$ cat src/rtl/rx_frame_align_pkg.sv
// Shared SDH framing constants, state encoding and A1/A2 pattern helper
// for the STM-1 receive frame aligner.
package rx_frame_align_pkg;

  localparam int unsigned FRMLEN_DEF  = 2430;
  localparam logic [7:0]  A1PAT_DEF   = 8'hF6;
  localparam logic [7:0]  A2PAT_DEF   = 8'h28;
  localparam int unsigned OOFERR_DEF  = 4;
  localparam int unsigned LOFTIME_DEF = 58320;

  localparam int unsigned BYTE_W    = 8;
  localparam int unsigned WIN_BYTES = 6;
  localparam int unsigned FCNT_W    = 12;
  localparam int unsigned ERRCNT_W  = 3;
  localparam int unsigned LOFTMR_W  = 16;

  typedef enum logic [1:0] {
    ST_HUNT    = 2'd0,
    ST_PRESYNC = 2'd1,
    ST_INFRAME = 2'd2
  } frm_state_e;

  // Framing word as it appears in the byte window, oldest byte in the MSBs.
  function automatic logic [BYTE_W*WIN_BYTES-1:0] frame_pattern(
    input logic [BYTE_W-1:0] a1,
    input logic [BYTE_W-1:0] a2
  );
    return {a1, a1, a1, a2, a2, a2};
  endfunction

endpackage

$ cat src/rtl/rx_frame_align_a1a2_detect.sv
// A1/A2 framing detector: keeps the last five received bytes and flags,
// combinationally, when they plus the current byte form A1,A1,A1,A2,A2,A2.
module rx_frame_align_a1a2_detect
  import rx_frame_align_pkg::*;
#(
  parameter logic [7:0] A1PAT = A1PAT_DEF,
  parameter logic [7:0] A2PAT = A2PAT_DEF
) (
  input  logic              clk19,
  input  logic              rst,
  input  logic [BYTE_W-1:0] dirx,
  output logic              match_c
);

  localparam int unsigned HIST_W = BYTE_W * (WIN_BYTES - 1);

  logic [HIST_W-1:0] hist_q;
  logic [HIST_W-1:0] hist_d;

  always_comb begin
    hist_d  = {hist_q[HIST_W-BYTE_W-1:0], dirx};
    match_c = ({hist_q, dirx} == frame_pattern(A1PAT, A2PAT));
  end

  // Zeroed history cannot alias the framing word, so no match before six bytes.
  always_ff @(posedge clk19) begin
    if (rst) begin
      hist_q <= '0;
    end else begin
      hist_q <= hist_d;
    end
  end

endmodule

$ cat src/rtl/rx_frame_align.sv
// STM-1 receive frame aligner: HUNT/PRESYNC/INFRAME acquisition with a
// flywheel frame counter, OOF/LOF status and per-frame error pulses.
module rx_frame_align
  import rx_frame_align_pkg::*;
#(
  parameter int unsigned FRMLEN  = FRMLEN_DEF,
  parameter logic [7:0]  A1PAT   = A1PAT_DEF,
  parameter logic [7:0]  A2PAT   = A2PAT_DEF,
  parameter int unsigned OOFERR  = OOFERR_DEF,
  parameter int unsigned LOFTIME = LOFTIME_DEF
) (
  input  logic       clk19,
  input  logic       rst,
  input  logic [7:0] dirx,
  output logic       rxsof,
  output logic       oof,
  output logic       lof,
  output logic       frmerr
);

  localparam logic [FCNT_W-1:0]   FCNT_LAST = FCNT_W'(FRMLEN - 1);
  localparam logic [ERRCNT_W-1:0] ERR_LIMIT = ERRCNT_W'(OOFERR);
  localparam logic [LOFTMR_W-1:0] LOF_LIMIT = LOFTMR_W'(LOFTIME);

  frm_state_e          state_q, state_d;
  logic [FCNT_W-1:0]   fcnt_q, fcnt_d;
  logic [ERRCNT_W-1:0] errcnt_q, errcnt_d;
  logic [LOFTMR_W-1:0] loftmr_q, loftmr_d;
  logic                rxsof_q, rxsof_d;
  logic                frmerr_q, frmerr_d;
  logic                oof_q, oof_d;
  logic                lof_q, lof_d;

  logic                match_c;
  logic                check_pt_c;
  logic [FCNT_W-1:0]   fcnt_inc_c;
  logic [ERRCNT_W-1:0] errcnt_inc_c;

  rx_frame_align_a1a2_detect #(
    .A1PAT (A1PAT),
    .A2PAT (A2PAT)
  ) u_a1a2_detect (
    .clk19   (clk19),
    .rst     (rst),
    .dirx    (dirx),
    .match_c (match_c)
  );

  always_comb begin
    check_pt_c   = (fcnt_q == FCNT_LAST);
    fcnt_inc_c   = check_pt_c ? '0 : fcnt_q + FCNT_W'(1);
    errcnt_inc_c = errcnt_q + ERRCNT_W'(1);
  end

  // Acquisition / flywheel state machine.
  always_comb begin
    state_d  = state_q;
    fcnt_d   = fcnt_inc_c;
    errcnt_d = errcnt_q;
    rxsof_d  = 1'b0;
    frmerr_d = 1'b0;
    unique case (state_q)
      ST_HUNT: begin
        if (match_c) begin
          state_d = ST_PRESYNC;
          fcnt_d  = '0;
        end
      end
      ST_PRESYNC: begin
        if (check_pt_c) begin
          if (match_c) begin
            state_d = ST_INFRAME;
            rxsof_d = 1'b1;
          end else begin
            state_d = ST_HUNT;
          end
        end
      end
      ST_INFRAME: begin
        if (check_pt_c) begin
          if (match_c) begin
            errcnt_d = '0;
            rxsof_d  = 1'b1;
          end else begin
            frmerr_d = 1'b1;
            if (errcnt_inc_c == ERR_LIMIT) begin
              state_d  = ST_HUNT;
              errcnt_d = '0;
            end else begin
              errcnt_d = errcnt_inc_c;
              rxsof_d  = 1'b1;
            end
          end
        end
      end
      default: state_d = ST_HUNT;
    endcase
  end

  // LOF integrates the current OOF level; any OOF edge restarts the timer.
  always_comb begin
    oof_d = (state_d != ST_INFRAME);
    if (oof_d != oof_q) begin
      loftmr_d = '0;
    end else if (loftmr_q != LOF_LIMIT) begin
      loftmr_d = loftmr_q + LOFTMR_W'(1);
    end else begin
      loftmr_d = loftmr_q;
    end
    lof_d = (loftmr_d == LOF_LIMIT) ? oof_d : lof_q;
  end

  always_ff @(posedge clk19) begin
    if (rst) begin
      state_q  <= ST_HUNT;
      fcnt_q   <= '0;
      errcnt_q <= '0;
      loftmr_q <= '0;
      rxsof_q  <= 1'b0;
      frmerr_q <= 1'b0;
      oof_q    <= 1'b1;
      lof_q    <= 1'b0;
    end else begin
      state_q  <= state_d;
      fcnt_q   <= fcnt_d;
      errcnt_q <= errcnt_d;
      loftmr_q <= loftmr_d;
      rxsof_q  <= rxsof_d;
      frmerr_q <= frmerr_d;
      oof_q    <= oof_d;
      lof_q    <= lof_d;
    end
  end

  assign rxsof  = rxsof_q;
  assign frmerr = frmerr_q;
  assign oof    = oof_q;
  assign lof    = lof_q;

endmodule

$ cat config.mk
export PLATFORM = ihp-sg13g2
export DESIGN_NAME = rx_frame_align
export DESIGN_NICKNAME = d
export VERILOG_FILES = /design/src/rtl/rx_frame_align_pkg.sv /design/src/rtl/rx_frame_align_a1a2_detect.sv /design/src/rtl/rx_frame_align.sv
export SDC_FILE = /design/constraint.sdc
export NUM_CORES = 1
export LEC_CHECK = 0
export BUFFER_PORTS_ARGS = -buffer_cell sg13g2_buf_4
export CAP_MARGIN = 15
export CORE_MARGIN = 17
export CORE_UTILIZATION = 40
export DETAILED_ROUTE_END_ITERATION = 8
export REMOVE_ABC_BUFFERS = 1
export SYNTH_ARGS = -nofsm -noshare
export SYNTH_HDL_FRONTEND = slang
export SYNTH_SLANG_ARGS = --single-unit
export TNS_END_PERCENT = 100
$ cat constraint.sdc
create_clock -name clk19 -period 2.6 [get_ports clk19]
set_input_delay 0.26 -clock clk19 [delete_from_list [all_inputs] [get_ports clk19]]
set_output_delay 0.26 -clock clk19 [all_outputs]
set_load 0.01 [all_outputs]
==> summary.md, run 1 <==
| Metric | Value |
|---|---|
| Gpl congestion | 0.4518 |
| Post-Syn Area | 6022 um^2 |
| Critical-path maximum fanout | 8 |
| Slowest cell on crit path | or4_1 |
| Mean routed wirelength per cell | ~18 um |
| Io pins | 14 |
| I/O Buffers | 13 |
| Max-fanout violation count | 1 |
| Worst min path class | input pin to register |
| Failing checks | max-fanout violations |
| Area grow syn2layout | 18.41% |
| Area after DPL | roughly 6700 um^2 |
| CTS tree | done |
| Overflow after GRT | 0 |
| Synth area leader | dfrbpq_1 |
| Post-synthesis cell type count | 32 |
| Critical path launch point type | register |
| Clock-pin slew on the worst setup and hold paths | 0.03 ns |
| Worst Skew | 0.003075 ns |
| Tap Count | 0 |
| Htree depth | 4 |
| Inserted Clock Buffers | 17 |
| Routed via count divided by cell count | 5.039 |
| RSZ-0062 raised after global routing | false |
| Final setup viols | 0 |
| YS warnings | 1 |
| Number of fill cells | 844 |
| Worst skew pair latency | 0.33 ns |
| CP Data Arrival Time | a little under 2 ns |
| Detailed placer's ending HPWL | 5729 um |
| Fmax | 573.2 MHz |
| Yosys top cell area share | 62.64% |
| Syn Area/Cell | 19.94 um^2 |
| Total Routed Length | 7536 um |
| CTS Root Cell | buf_4 |
| Die width | ~160 um |
| Final worst slack | 0.8555 ns |
| Max VDD drop | roughly 5500 uV |
| Total GRT Usage | 4.641% |
| Commonest cells after routing, fill and taps aside | dfrbpq_1 (77), tiehi (77), nor2b_1 (38) |
| Final instance area | 7131 um^2 |
| Synthesized flop and latch total | 77 |
| Top post-synthesis cells by area | dfrbpq_1 (63%), nor2b_1 (5.7%), nor2_1 (4.2%), xor2_1 (3.4%), xnor2_1 (2.9%) |
| Share of post-route cells with drive strength above 1 | 11.38% |
| Worst Tran Pin Value | 0.3924 ns |
| Number of max-cap violations | 0 |
| DR vias | 2,081 |
| Final worst path period share | 67.10% |
| Crit path capture type | register |
| Hold_sp | dirx[4] |
| Worst Setup SP | fcnt_q[0] |
| Setup TNS | 0 ns |
| Register area share after synthesis | 62.64% |
| Pin count of the biggest net entering global routing | 17 |
| Cell family with the largest share of critical-path delay | simple AND/OR/NAND/NOR gates |
| Postcts setup bufs | 0 |
| Reg2Reg Launch Point | fcnt_q[0] |
| Starting Density | 41.99% |
| First-pass GRT wire length | 12,730 um |
| Worst slack, placed | 0.8507 ns |
| CP peak stage delay | ~0.26 ns |
| Drt first-iter violations | 84 |
| DRT Pass-1 Iters | 4 |
| Cts hold-fix bufs | 0 |
| Die Area | 24,550 um^2 |
| Fin. Hold Viols | 0 |
| Die extent in y | 156.7 um |
| Initial antenna violation count | 0 |
| Number of inserted diodes | 0 |
| Vias in the first global route | about 2,200 |
| Final Max Tran Viols | 0 |
| Clk sinks | 77 |
| # DRC | 0 |
| Relative slew slack | 84.35% |
| Worst EP required | between 2 and 3 ns |
| Max clock buf depth | 2 |
| Post-route ant nets | 0 |
| PwrDens | ~340 nW/um^2 |
| Min Tclk post-route | 1.745 ns |
| Leak | roughly 480 nW |
| Core area | approximately 14,000 um^2 |
| Path type of the worst setup path | register to register |
| Placement Rows | 31 |
| Post-cts resize count | 0 |
| Mapped Cells | ~300 |
| Status | finished, violations left |
| Buf+Inv Stages, Crit Path | 1 |
| Cells along the critical path | and4_1 > nand4_1 > or4_1 > or3_1 > a22oi_1 > mux2_1 > buf_1 > nor2_1 |
| Fin nets | 422 |
layout make-up:
class | instances | area [um^2] | area share, %
flip-flops and latches | 77 | 3772 | 52.90
clock buffers | 17 | 391.9 | 5.496
clock inverters | 3 | 16.33 | 0.2290
inverters | 17 | 99.79 | 1.399
multi-input cells | 198 | 2023 | 28.37
tie cells | 77 | 558.8 | 7.837
repair buffers | 24 | 268.5 | 3.766
worst register-to-register path, stage by stage (launching register included):
cell and delay [ns]:
dfrbpq_1 0.24, and4_1 0.19, nand4_1 0.11, or4_1 0.26, or3_1 0.17, a22oi_1 0.14
mux2_1 0.22, buf_1 0.19, nor2_1 0.09
power breakdown:
group	internal [mW]	total (mW)	switching (mW)
logic	0.0235	0.0563	0.0328
clock network	0.466	0.763	0.297
registers	1.63	1.64	0.0117
sequential cells by signal, summed over array words and instances (netlist names):
signal                cells
lof                       1
u_a1a2_detect.hist_q     40
errcnt_q                  3
state_q                   2
loftmr_q                 16
fcnt_q                   12
oof                       1
rxsof                     1
frmerr                    1
metal layers:
metal   wire length (um)  track usage [%]  vias up  part of all wire [%]
Metal3              3142            7.312        8                    42
Metal1                 -                -     1203                     -
Metal4                27                0        0                  0.36
Metal5                 0                0        -                     0
Metal2              4366            11.73      870                    58
cell usage after synthesis:
library cell	n
dfrbpq_1	77
nor2b_1	38
nor2_1	35
inv_1	15
nand2_1	15
xor2_1	14
nand4_1	12
xnor2_1	12
nand3_1	10
nor2_2	10
buf_1	7
nand2b_1	7
nor3_1	7
nor4_1	6
and4_1	5
a21oi_1	4
nand3b_1	4
o21ai_1	4
nor4_2	3
a22oi_1	2
and2_1	2
mux2_1	2
or4_1	2
buf_16	1
buf_8	1
inv_2	1
inv_4	1
nor3_2	1
or2_1	1
or2_2	1
or3_1	1
tiehi	1
cell families (layout without fill, tap and decap cells):
kind of cell	Yosys count	after routing	share of synthesized area (%)
buffers and inverters	26	61	3.646
AND/OR/NAND/NOR	160	160	25.16
XOR/XNOR	26	26	6.267
AO/OA/AOI/OAI	10	10	1.566
other	1	77	0.1205
multiplexers	2	2	0.6026
flip-flops	77	77	62.64
worst paths after layout:
path / cells past startpoint / to / slack (ns)
setup / recovery: 8 / loftmr_q[2] / 0.86
hold / removal: 3 / u_a1a2_detect.hist_q[4] / 0.08
setup reg to reg: 8 / loftmr_q[2] / 0.86
hold reg to reg: 1 / u_a1a2_detect.hist_q[36] / 0.27
stage by stage:
step / hold WS [ns] / total power, mW / cells / utilization (%)
floorplan: 0.2476 / 1.684 / 369 / -
global placement: 0.2613 / 1.709 / 393 / 46.87
detailed placement: 0.2633 / 1.710 / 393 / 46.87
CTS: 0.06775 / 2.478 / 413 / 49.72
global route: 0.05564 / 2.537 / 413 / 49.72
finish: 0.07827 / 2.459 / 413 / 49.72
(Power assumes the default switching activity.)
==> run 2, diff against run 1 <==
==> constraint.sdc (replaced) <==
create_clock -name clk19 -period 1.4 [get_ports clk19]
set_input_delay 0.14 -clock clk19 [delete_from_list [all_inputs] [get_ports clk19]]
set_output_delay 0.14 -clock clk19 [all_outputs]
set_load 0.01 [all_outputs]
==> summary.md, run 2 (same netlist as run 1, synthesis figures left out) <==
| Metric | Value |
|---|---|
| Status | finished, violations left |
| Failing checks | max-fanout violations, negative setup slack |
| Die Area | 24,550 um^2 |
| Total Routed Length | ~8300 um |
| Number of max-cap violations | 0 |
| Clk sinks | 77 |
| Min Tclk post-route | 1.478 ns |
| Fin cells | between 400 and 500 |
| Inserted Clock Buffers | 17 |
| Number of inserted diodes | 0 |
| Fin. Hold Viols | 0 |
| RSZ-0062 raised after global routing | true |
| Gpl congestion | 0.4533 |
| Leak | 451.7 nW |
| Final worst path period share | 105.6% |
| Mean routed wirelength per cell | roughly 18 um |
| Htree depth | 4 |
| Setup TNS | -1.141 ns |
| Number of fill cells | 816 |
| Initial antenna violation count | 0 |
| Core area | 14,340 um^2 |
| Relative slew slack | 91.20% |
| Final setup viols | 19 |
| Top flop regs | u_a1a2_detect.hist_q (40), loftmr_q (16), fcnt_q (12) |
| DRT Pass-1 Iters | 4 |
| Tap Count | 0 |
| Worst Skew | roughly 0.0045 ns |
| CTS tree | done |
| Die extent in y | 156.7 um |
| Overflow after GRT | 0 |
| First-pass GRT wire length | 13,740 um |
| Critical path launch point type | register |
| # DRC | 0 |
| Area after DPL | 6975 um^2 |
| Worst hold slack | 0.02727 ns |
| Fin nets | about 470 |
| I/O Buffers | 13 |
| Final Max Tran Viols | 0 |
| CTS Root Cell | buf_4 |
| Final Total Pwr | 4.599 mW |
| Worst skew pair latency | around 0.33 ns |
| Crit path capture type | register |
| Max VDD drop | 6522 uV |
| Routed via count divided by cell count | 4.956 |
| Worst min path class | input pin to register |
| Critical-path maximum fanout | 7 |
| Worst EP required | 1.61 ns |
| Final instance area | 7628 um^2 |
| Placement Rows | 31 |
| Final worst slack | -0.07772 ns |
| Biggest register | u_a1a2_detect.hist_q |
| Worst slack, placed | -0.1090 ns |
| Path type of the worst setup path | register to register |
| CP Data Arrival Time | between 1.5 and 2 ns |
| Fmax | approximately 680 MHz |
| Total GRT Usage | 4.930% |
| Post-route ant nets | 0 |
| Share of post-route cells with drive strength above 1 | between 10% and 20% |
| Max reg flops | 40 |
| Max clock buf depth | 2 |
| Drt first-iter violations | 148 |
| Pin count of the biggest net entering global routing | 17 |
| DR vias | 2,260 |
| Commonest cells after routing, fill and taps aside | dfrbpq_1 (77), tiehi (77), buf_1 (39) |
| Detailed placer's ending HPWL | 6019 um |
| Clock-pin slew on the worst setup and hold paths | 0.03 ns |
| Worst Tran Pin Value | 0.2207 ns |
| Max-fanout violation count | 1 |
| Vias in the first global route | 2,396 |
| Starting Density | 41.99% |
| Io pins | 14 |
| Final Util | 53.18% |
| PwrDens | 602.9 nW/um^2 |
| Area grow syn2layout | 26.66% |
| Post-placement cell count | 423 |
| Die width | 156.7 um |
run 2: critical path, cell delays in order (launching register included):
cell and delay [ns]:
dfrbpq_1 0.18, and4_1 0.18, nand4_1 0.09, or4_1 0.20, buf_2 0.09, o21ai_1 0.12, a22oi_1 0.14, mux2_2 0.21
buf_8 0.11, nor2_2 0.05
run 2: final cells by class:
type                    instances  area [um^2]  share of cell area (%)
flip-flops and latches         77         3772                   49.45
multi-input cells             198         2070                   27.14
repair buffers                 67        716.7                   9.396
tie cells                      77        558.8                   7.326
clock buffers                  17        391.9                   5.138
inverters                      17        101.6                   1.332
clock inverters                 3        16.33                  0.2141
run 2: power breakdown:
group | switching (mW) | internal (mW)
sequential | 0.0160 | 3.02
combinational | 0.0753 | 0.0697
clock | 0.550 | 0.866
run 2: path summary, 6_finish.rpt:
kind	start	endpoint	slack [ns]	depth (start not counted)
worst min-delay path	dirx[2]	u_a1a2_detect.hist_q[2]	0.03	4
worst max register to register	fcnt_q[4]	loftmr_q[11]	-0.08	9
worst max-delay path	fcnt_q[4]	loftmr_q[11]	-0.08	9
worst min register to register	u_a1a2_detect.hist_q[29]	u_a1a2_detect.hist_q[37]	0.27	1
run 2: metal layers:
layer   routed length (um)  vias up  GRT usage, %
Metal1                   -     1291             -
Metal2                4753      952         12.44
Metal3                3467       17         7.775
Metal4                  51        0             0
Metal5                   0        -             0
run 2: what timing repair did:
action | 4_1_cts | 5_1_grt
pin swaps | 22 | 6
endpoints found under the setup margin | 29 | 37
hold endpoints to repair | 7 | 0
setup buffers | 4 | 5
hold buffers | 7 | 0
gates cloned | 0 | 0
resized for setup | 8 | 7
==> run 3, diff against run 2 <==
--- a/config.mk
+++ b/config.mk
@@ -13,5 +13,6 @@
 export REMOVE_ABC_BUFFERS = 1
 export SYNTH_ARGS = -nofsm -noshare
 export SYNTH_HDL_FRONTEND = slang
+export SYNTH_HIERARCHICAL = 1
 export SYNTH_SLANG_ARGS = --single-unit
 export TNS_END_PERCENT = 100
==> summary.md, run 3 <==
| Metric | Value |
|---|---|
| Reg2Reg Launch Point | u_a1a2_detect/hist_q[38] |
| Drt first-iter violations | 117 |
| Max-fanout violation count | 1 |
| Max reg flops | 40 |
| Min Tclk post-route | 1.665 ns |
| Combined area of the multi-input logic cells | 2177 um^2 |
| Failing checks | max-fanout violations, negative setup slack |
| Starting Density | 40.85% |
| Final worst path period share | 118.9% |
| Pin count of the biggest net entering global routing | 17 |
| Number of max-cap violations | 0 |
| Tap Count | 0 |
| Share of post-route cells with drive strength above 1 | ~15% |
| R2R Path End | loftmr_q[0] |
| CTS Root Cell | buf_4 |
| Post-synthesis cell type count | 33 |
| CP Data Arrival Time | 1.87 ns |
| Final Max Tran Viols | 0 |
| Gpl congestion | around 0.47 |
| Most common cell in the netlist | dfrbpq_1 |
| Final Total Pwr | 4.610 mW |
| Most common cell after layout, fill and taps aside | tiehi |
| Critical-path maximum fanout | 3 |
| Post-Syn Area | 6047 um^2 |
| Status | finished, violations left |
| Worst hold slack | 0.02470 ns |
| Placement Rows | 32 |
| Vias in the first global route | around 2,600 |
| Worst Setup SP | u_a1a2_detect/hist_q[38] |
| Area grow syn2layout | 30.03% |
| Fmax | 600.6 MHz |
| Final setup viols | 19 |
| Yosys top cell area share | 62.38% |
| PwrDens | 586.3 nW/um^2 |
| Hold_sp | rst |
| Worst skew pair latency | 0.33 ns |
| Worst EP required | 1.61 ns |
| Die width | 157.0 um |
| Detailed placer's ending HPWL | 6279 um |
| DR vias | 2,331 |
| Relative slew slack | between 80 and 90% |
| Commonest cells after routing, fill and taps aside | tiehi (77), dfrbpq_1 (76), buf_1 (53) |
| Synthesized flop and latch total | 77 |
| Fin cells | 477 |
| Htree depth | 4 |
| Top post-synthesis cells by area | dfrbpq_1 (62%), nor2b_1 (6.9%), nor2_1 (4.1%), xor2_1 (3.4%), xnor2_1 (2.6%) |
| Critical path launch point type | register |
| Final worst slack | -0.2650 ns |
| Clock-pin slew on the worst setup and hold paths | 0.03 ns |
| Leak | about 470 nW |
| Reg area | 3774 um^2 |
| Top flop regs | u_a1a2_detect/hist_q (40), loftmr_q (16), fcnt_q (12) |
| Biggest register | u_a1a2_detect/hist_q |
| Clk sinks | 77 |
| Total Routed Length | about 8500 um |
| Synth area leader | dfrbpq_1 |
| Mean routed wirelength per cell | about 18 um |
| CTS tree | done |
| Total GRT Usage | 5.317% |
| Worst slack, placed | -0.3254 ns |
| RSZ-0062 raised after global routing | true |
| Number of fill cells | 825 |
| Fin nets | about 500 |
| Initial antenna violation count | 0 |
| Mapped Cells | 308 |
| YS warnings | 4 |
| Max VDD drop | roughly 7600 uV |
| DRT Pass-1 Iters | 4 |
| Syn Area/Cell | 19.63 um^2 |
| Path type of the worst setup path | register to register |
| Worst Skew | 0.002923 ns |
| Number of inserted diodes | 0 |
| Routed via count divided by cell count | 4.887 |
| Overflow after GRT | 0 |
| Main synth FF type | dfrbpq_1 |
| Inserted Clock Buffers | 17 |
| Setup slack, reg-to-reg | -0.26 ns |
| Register area share after synthesis | 62.38% |
| Worst hold path depth | 3 |
| Worst Tran Pin Value | 0.2545 ns |
| R2R depth | 13 |
| Synth cell count leaders | dfrbpq_1 (77), nor2b_1 (46), nor2_1 (34) |
| I/O Buffers | 13 |
| Post-route ant nets | 0 |
| Core area | 14,810 um^2 |
| Max clock buf depth | 2 |
| Worst min path class | input pin to register |
| Fin. Hold Viols | 0 |
| Post-placement cell count | 444 |
| Die extent in y | 157.0 um |
| WHS Endpoint | oof |
| # DRC | 0 |
| Crit path capture type | register |
| Io pins | 14 |
| Die Area | approximately 25,000 um^2 |
| First-pass GRT wire length | roughly 15,000 um |
-- run 3: cell types whose count changed in the layout (fill, tap and decap cells not counted), sizes merged, moves of 3 or more --
cell    delta
nand2      +4
inv        -3
and4       -3
nand3b     -3
nor4       +5
nor3       -3
buf       +14
nor2b      +9
-- run 3: worst max path at each step --
stage | to
after detailed placement | loftmr_q[5]
final | loftmr_q[0]
after CTS | loftmr_q[10]
after global placement | loftmr_q[5]
after global routing | lof
after floorplan | loftmr_q[0]
-- run 3: area by class of cell --
type	instances	share of cell area [%]
Clock inverter	3	0.2077
Timing Repair Buffer	82	11.05
Multi-Input combinational cell	207	27.69
Tie cell	77	7.107
Inverter	14	0.9691
Sequential cell	77	47.99
Clock buffer	17	4.984
-- run 3: logic make-up (layout without fill, tap and decap cells) --
| kind of cell | Yosys count | count (layout) | synth area share, % |
|---|---|---|---|
| AO/OA/AOI/OAI | 11 | 11 | 1.950 |
| XOR/XNOR | 25 | 25 | 6.001 |
| buffers and inverters | 22 | 116 | 2.610 |
| flip-flops | 77 | 77 | 62.38 |
| multiplexers | 2 | 2 | 0.6001 |
| other | 2 | 77 | 0.2400 |
| AND/OR/NAND/NOR | 169 | 169 | 26.22 |
-- run 3: what timing repair did --
item,in CTS,in global routing
gates resized for setup,16,9
hold endpoints to repair,8,0
setup endpoints to repair,31,36
pin swaps,26,12
setup buffers,14,1
hold buffers,8,0
-- run 3: per-layer routing --
metal / GRT usage [%] / wire length [um]
Metal2: 14.27 / 5066
Metal3: 7.741 / 3329
Metal4: 0 / 69
Metal5: 0 / 0
-- run 3: report_power, final --
| group | total [mW] | switching, mW | internal, mW |
|---|---|---|---|
| combinational | 0.160 | 0.0787 | 0.0814 |
| clock | 1.41 | 0.548 | 0.866 |
| sequential | 3.04 | 0.0141 | 3.02 |
| total | 4.61 | 0.641 | 3.97 |
-- run 3: per-stage QoR --
step | area (um^2) | utilization (%) | setup TNS (ns)
after floorplan | 6510 | - | -9.842
after global placement | 7120 | 48.09 | -5.775
after detailed placement | 7120 | 48.09 | -6.343
after CTS | 7844 | 52.98 | -7.180
after global routing | 7864 | 53.11 | -10.73
final | 7864 | 53.11 | -4.481
-- run 3: critical path, cell delays in order (launching register included) --
cell,delay (ns)
dfrbpq_1,0.18
nand4_1,0.15
nor4_2,0.11
nand3_1,0.13
nor4_2,0.17
buf_1,0.12
or2_1,0.10
nor4_2,0.04
a21o_1,0.15
nand3_1,0.05
nand3b_1,0.08
buf_4,0.12
buf_8,0.08
nor3_2,0.06
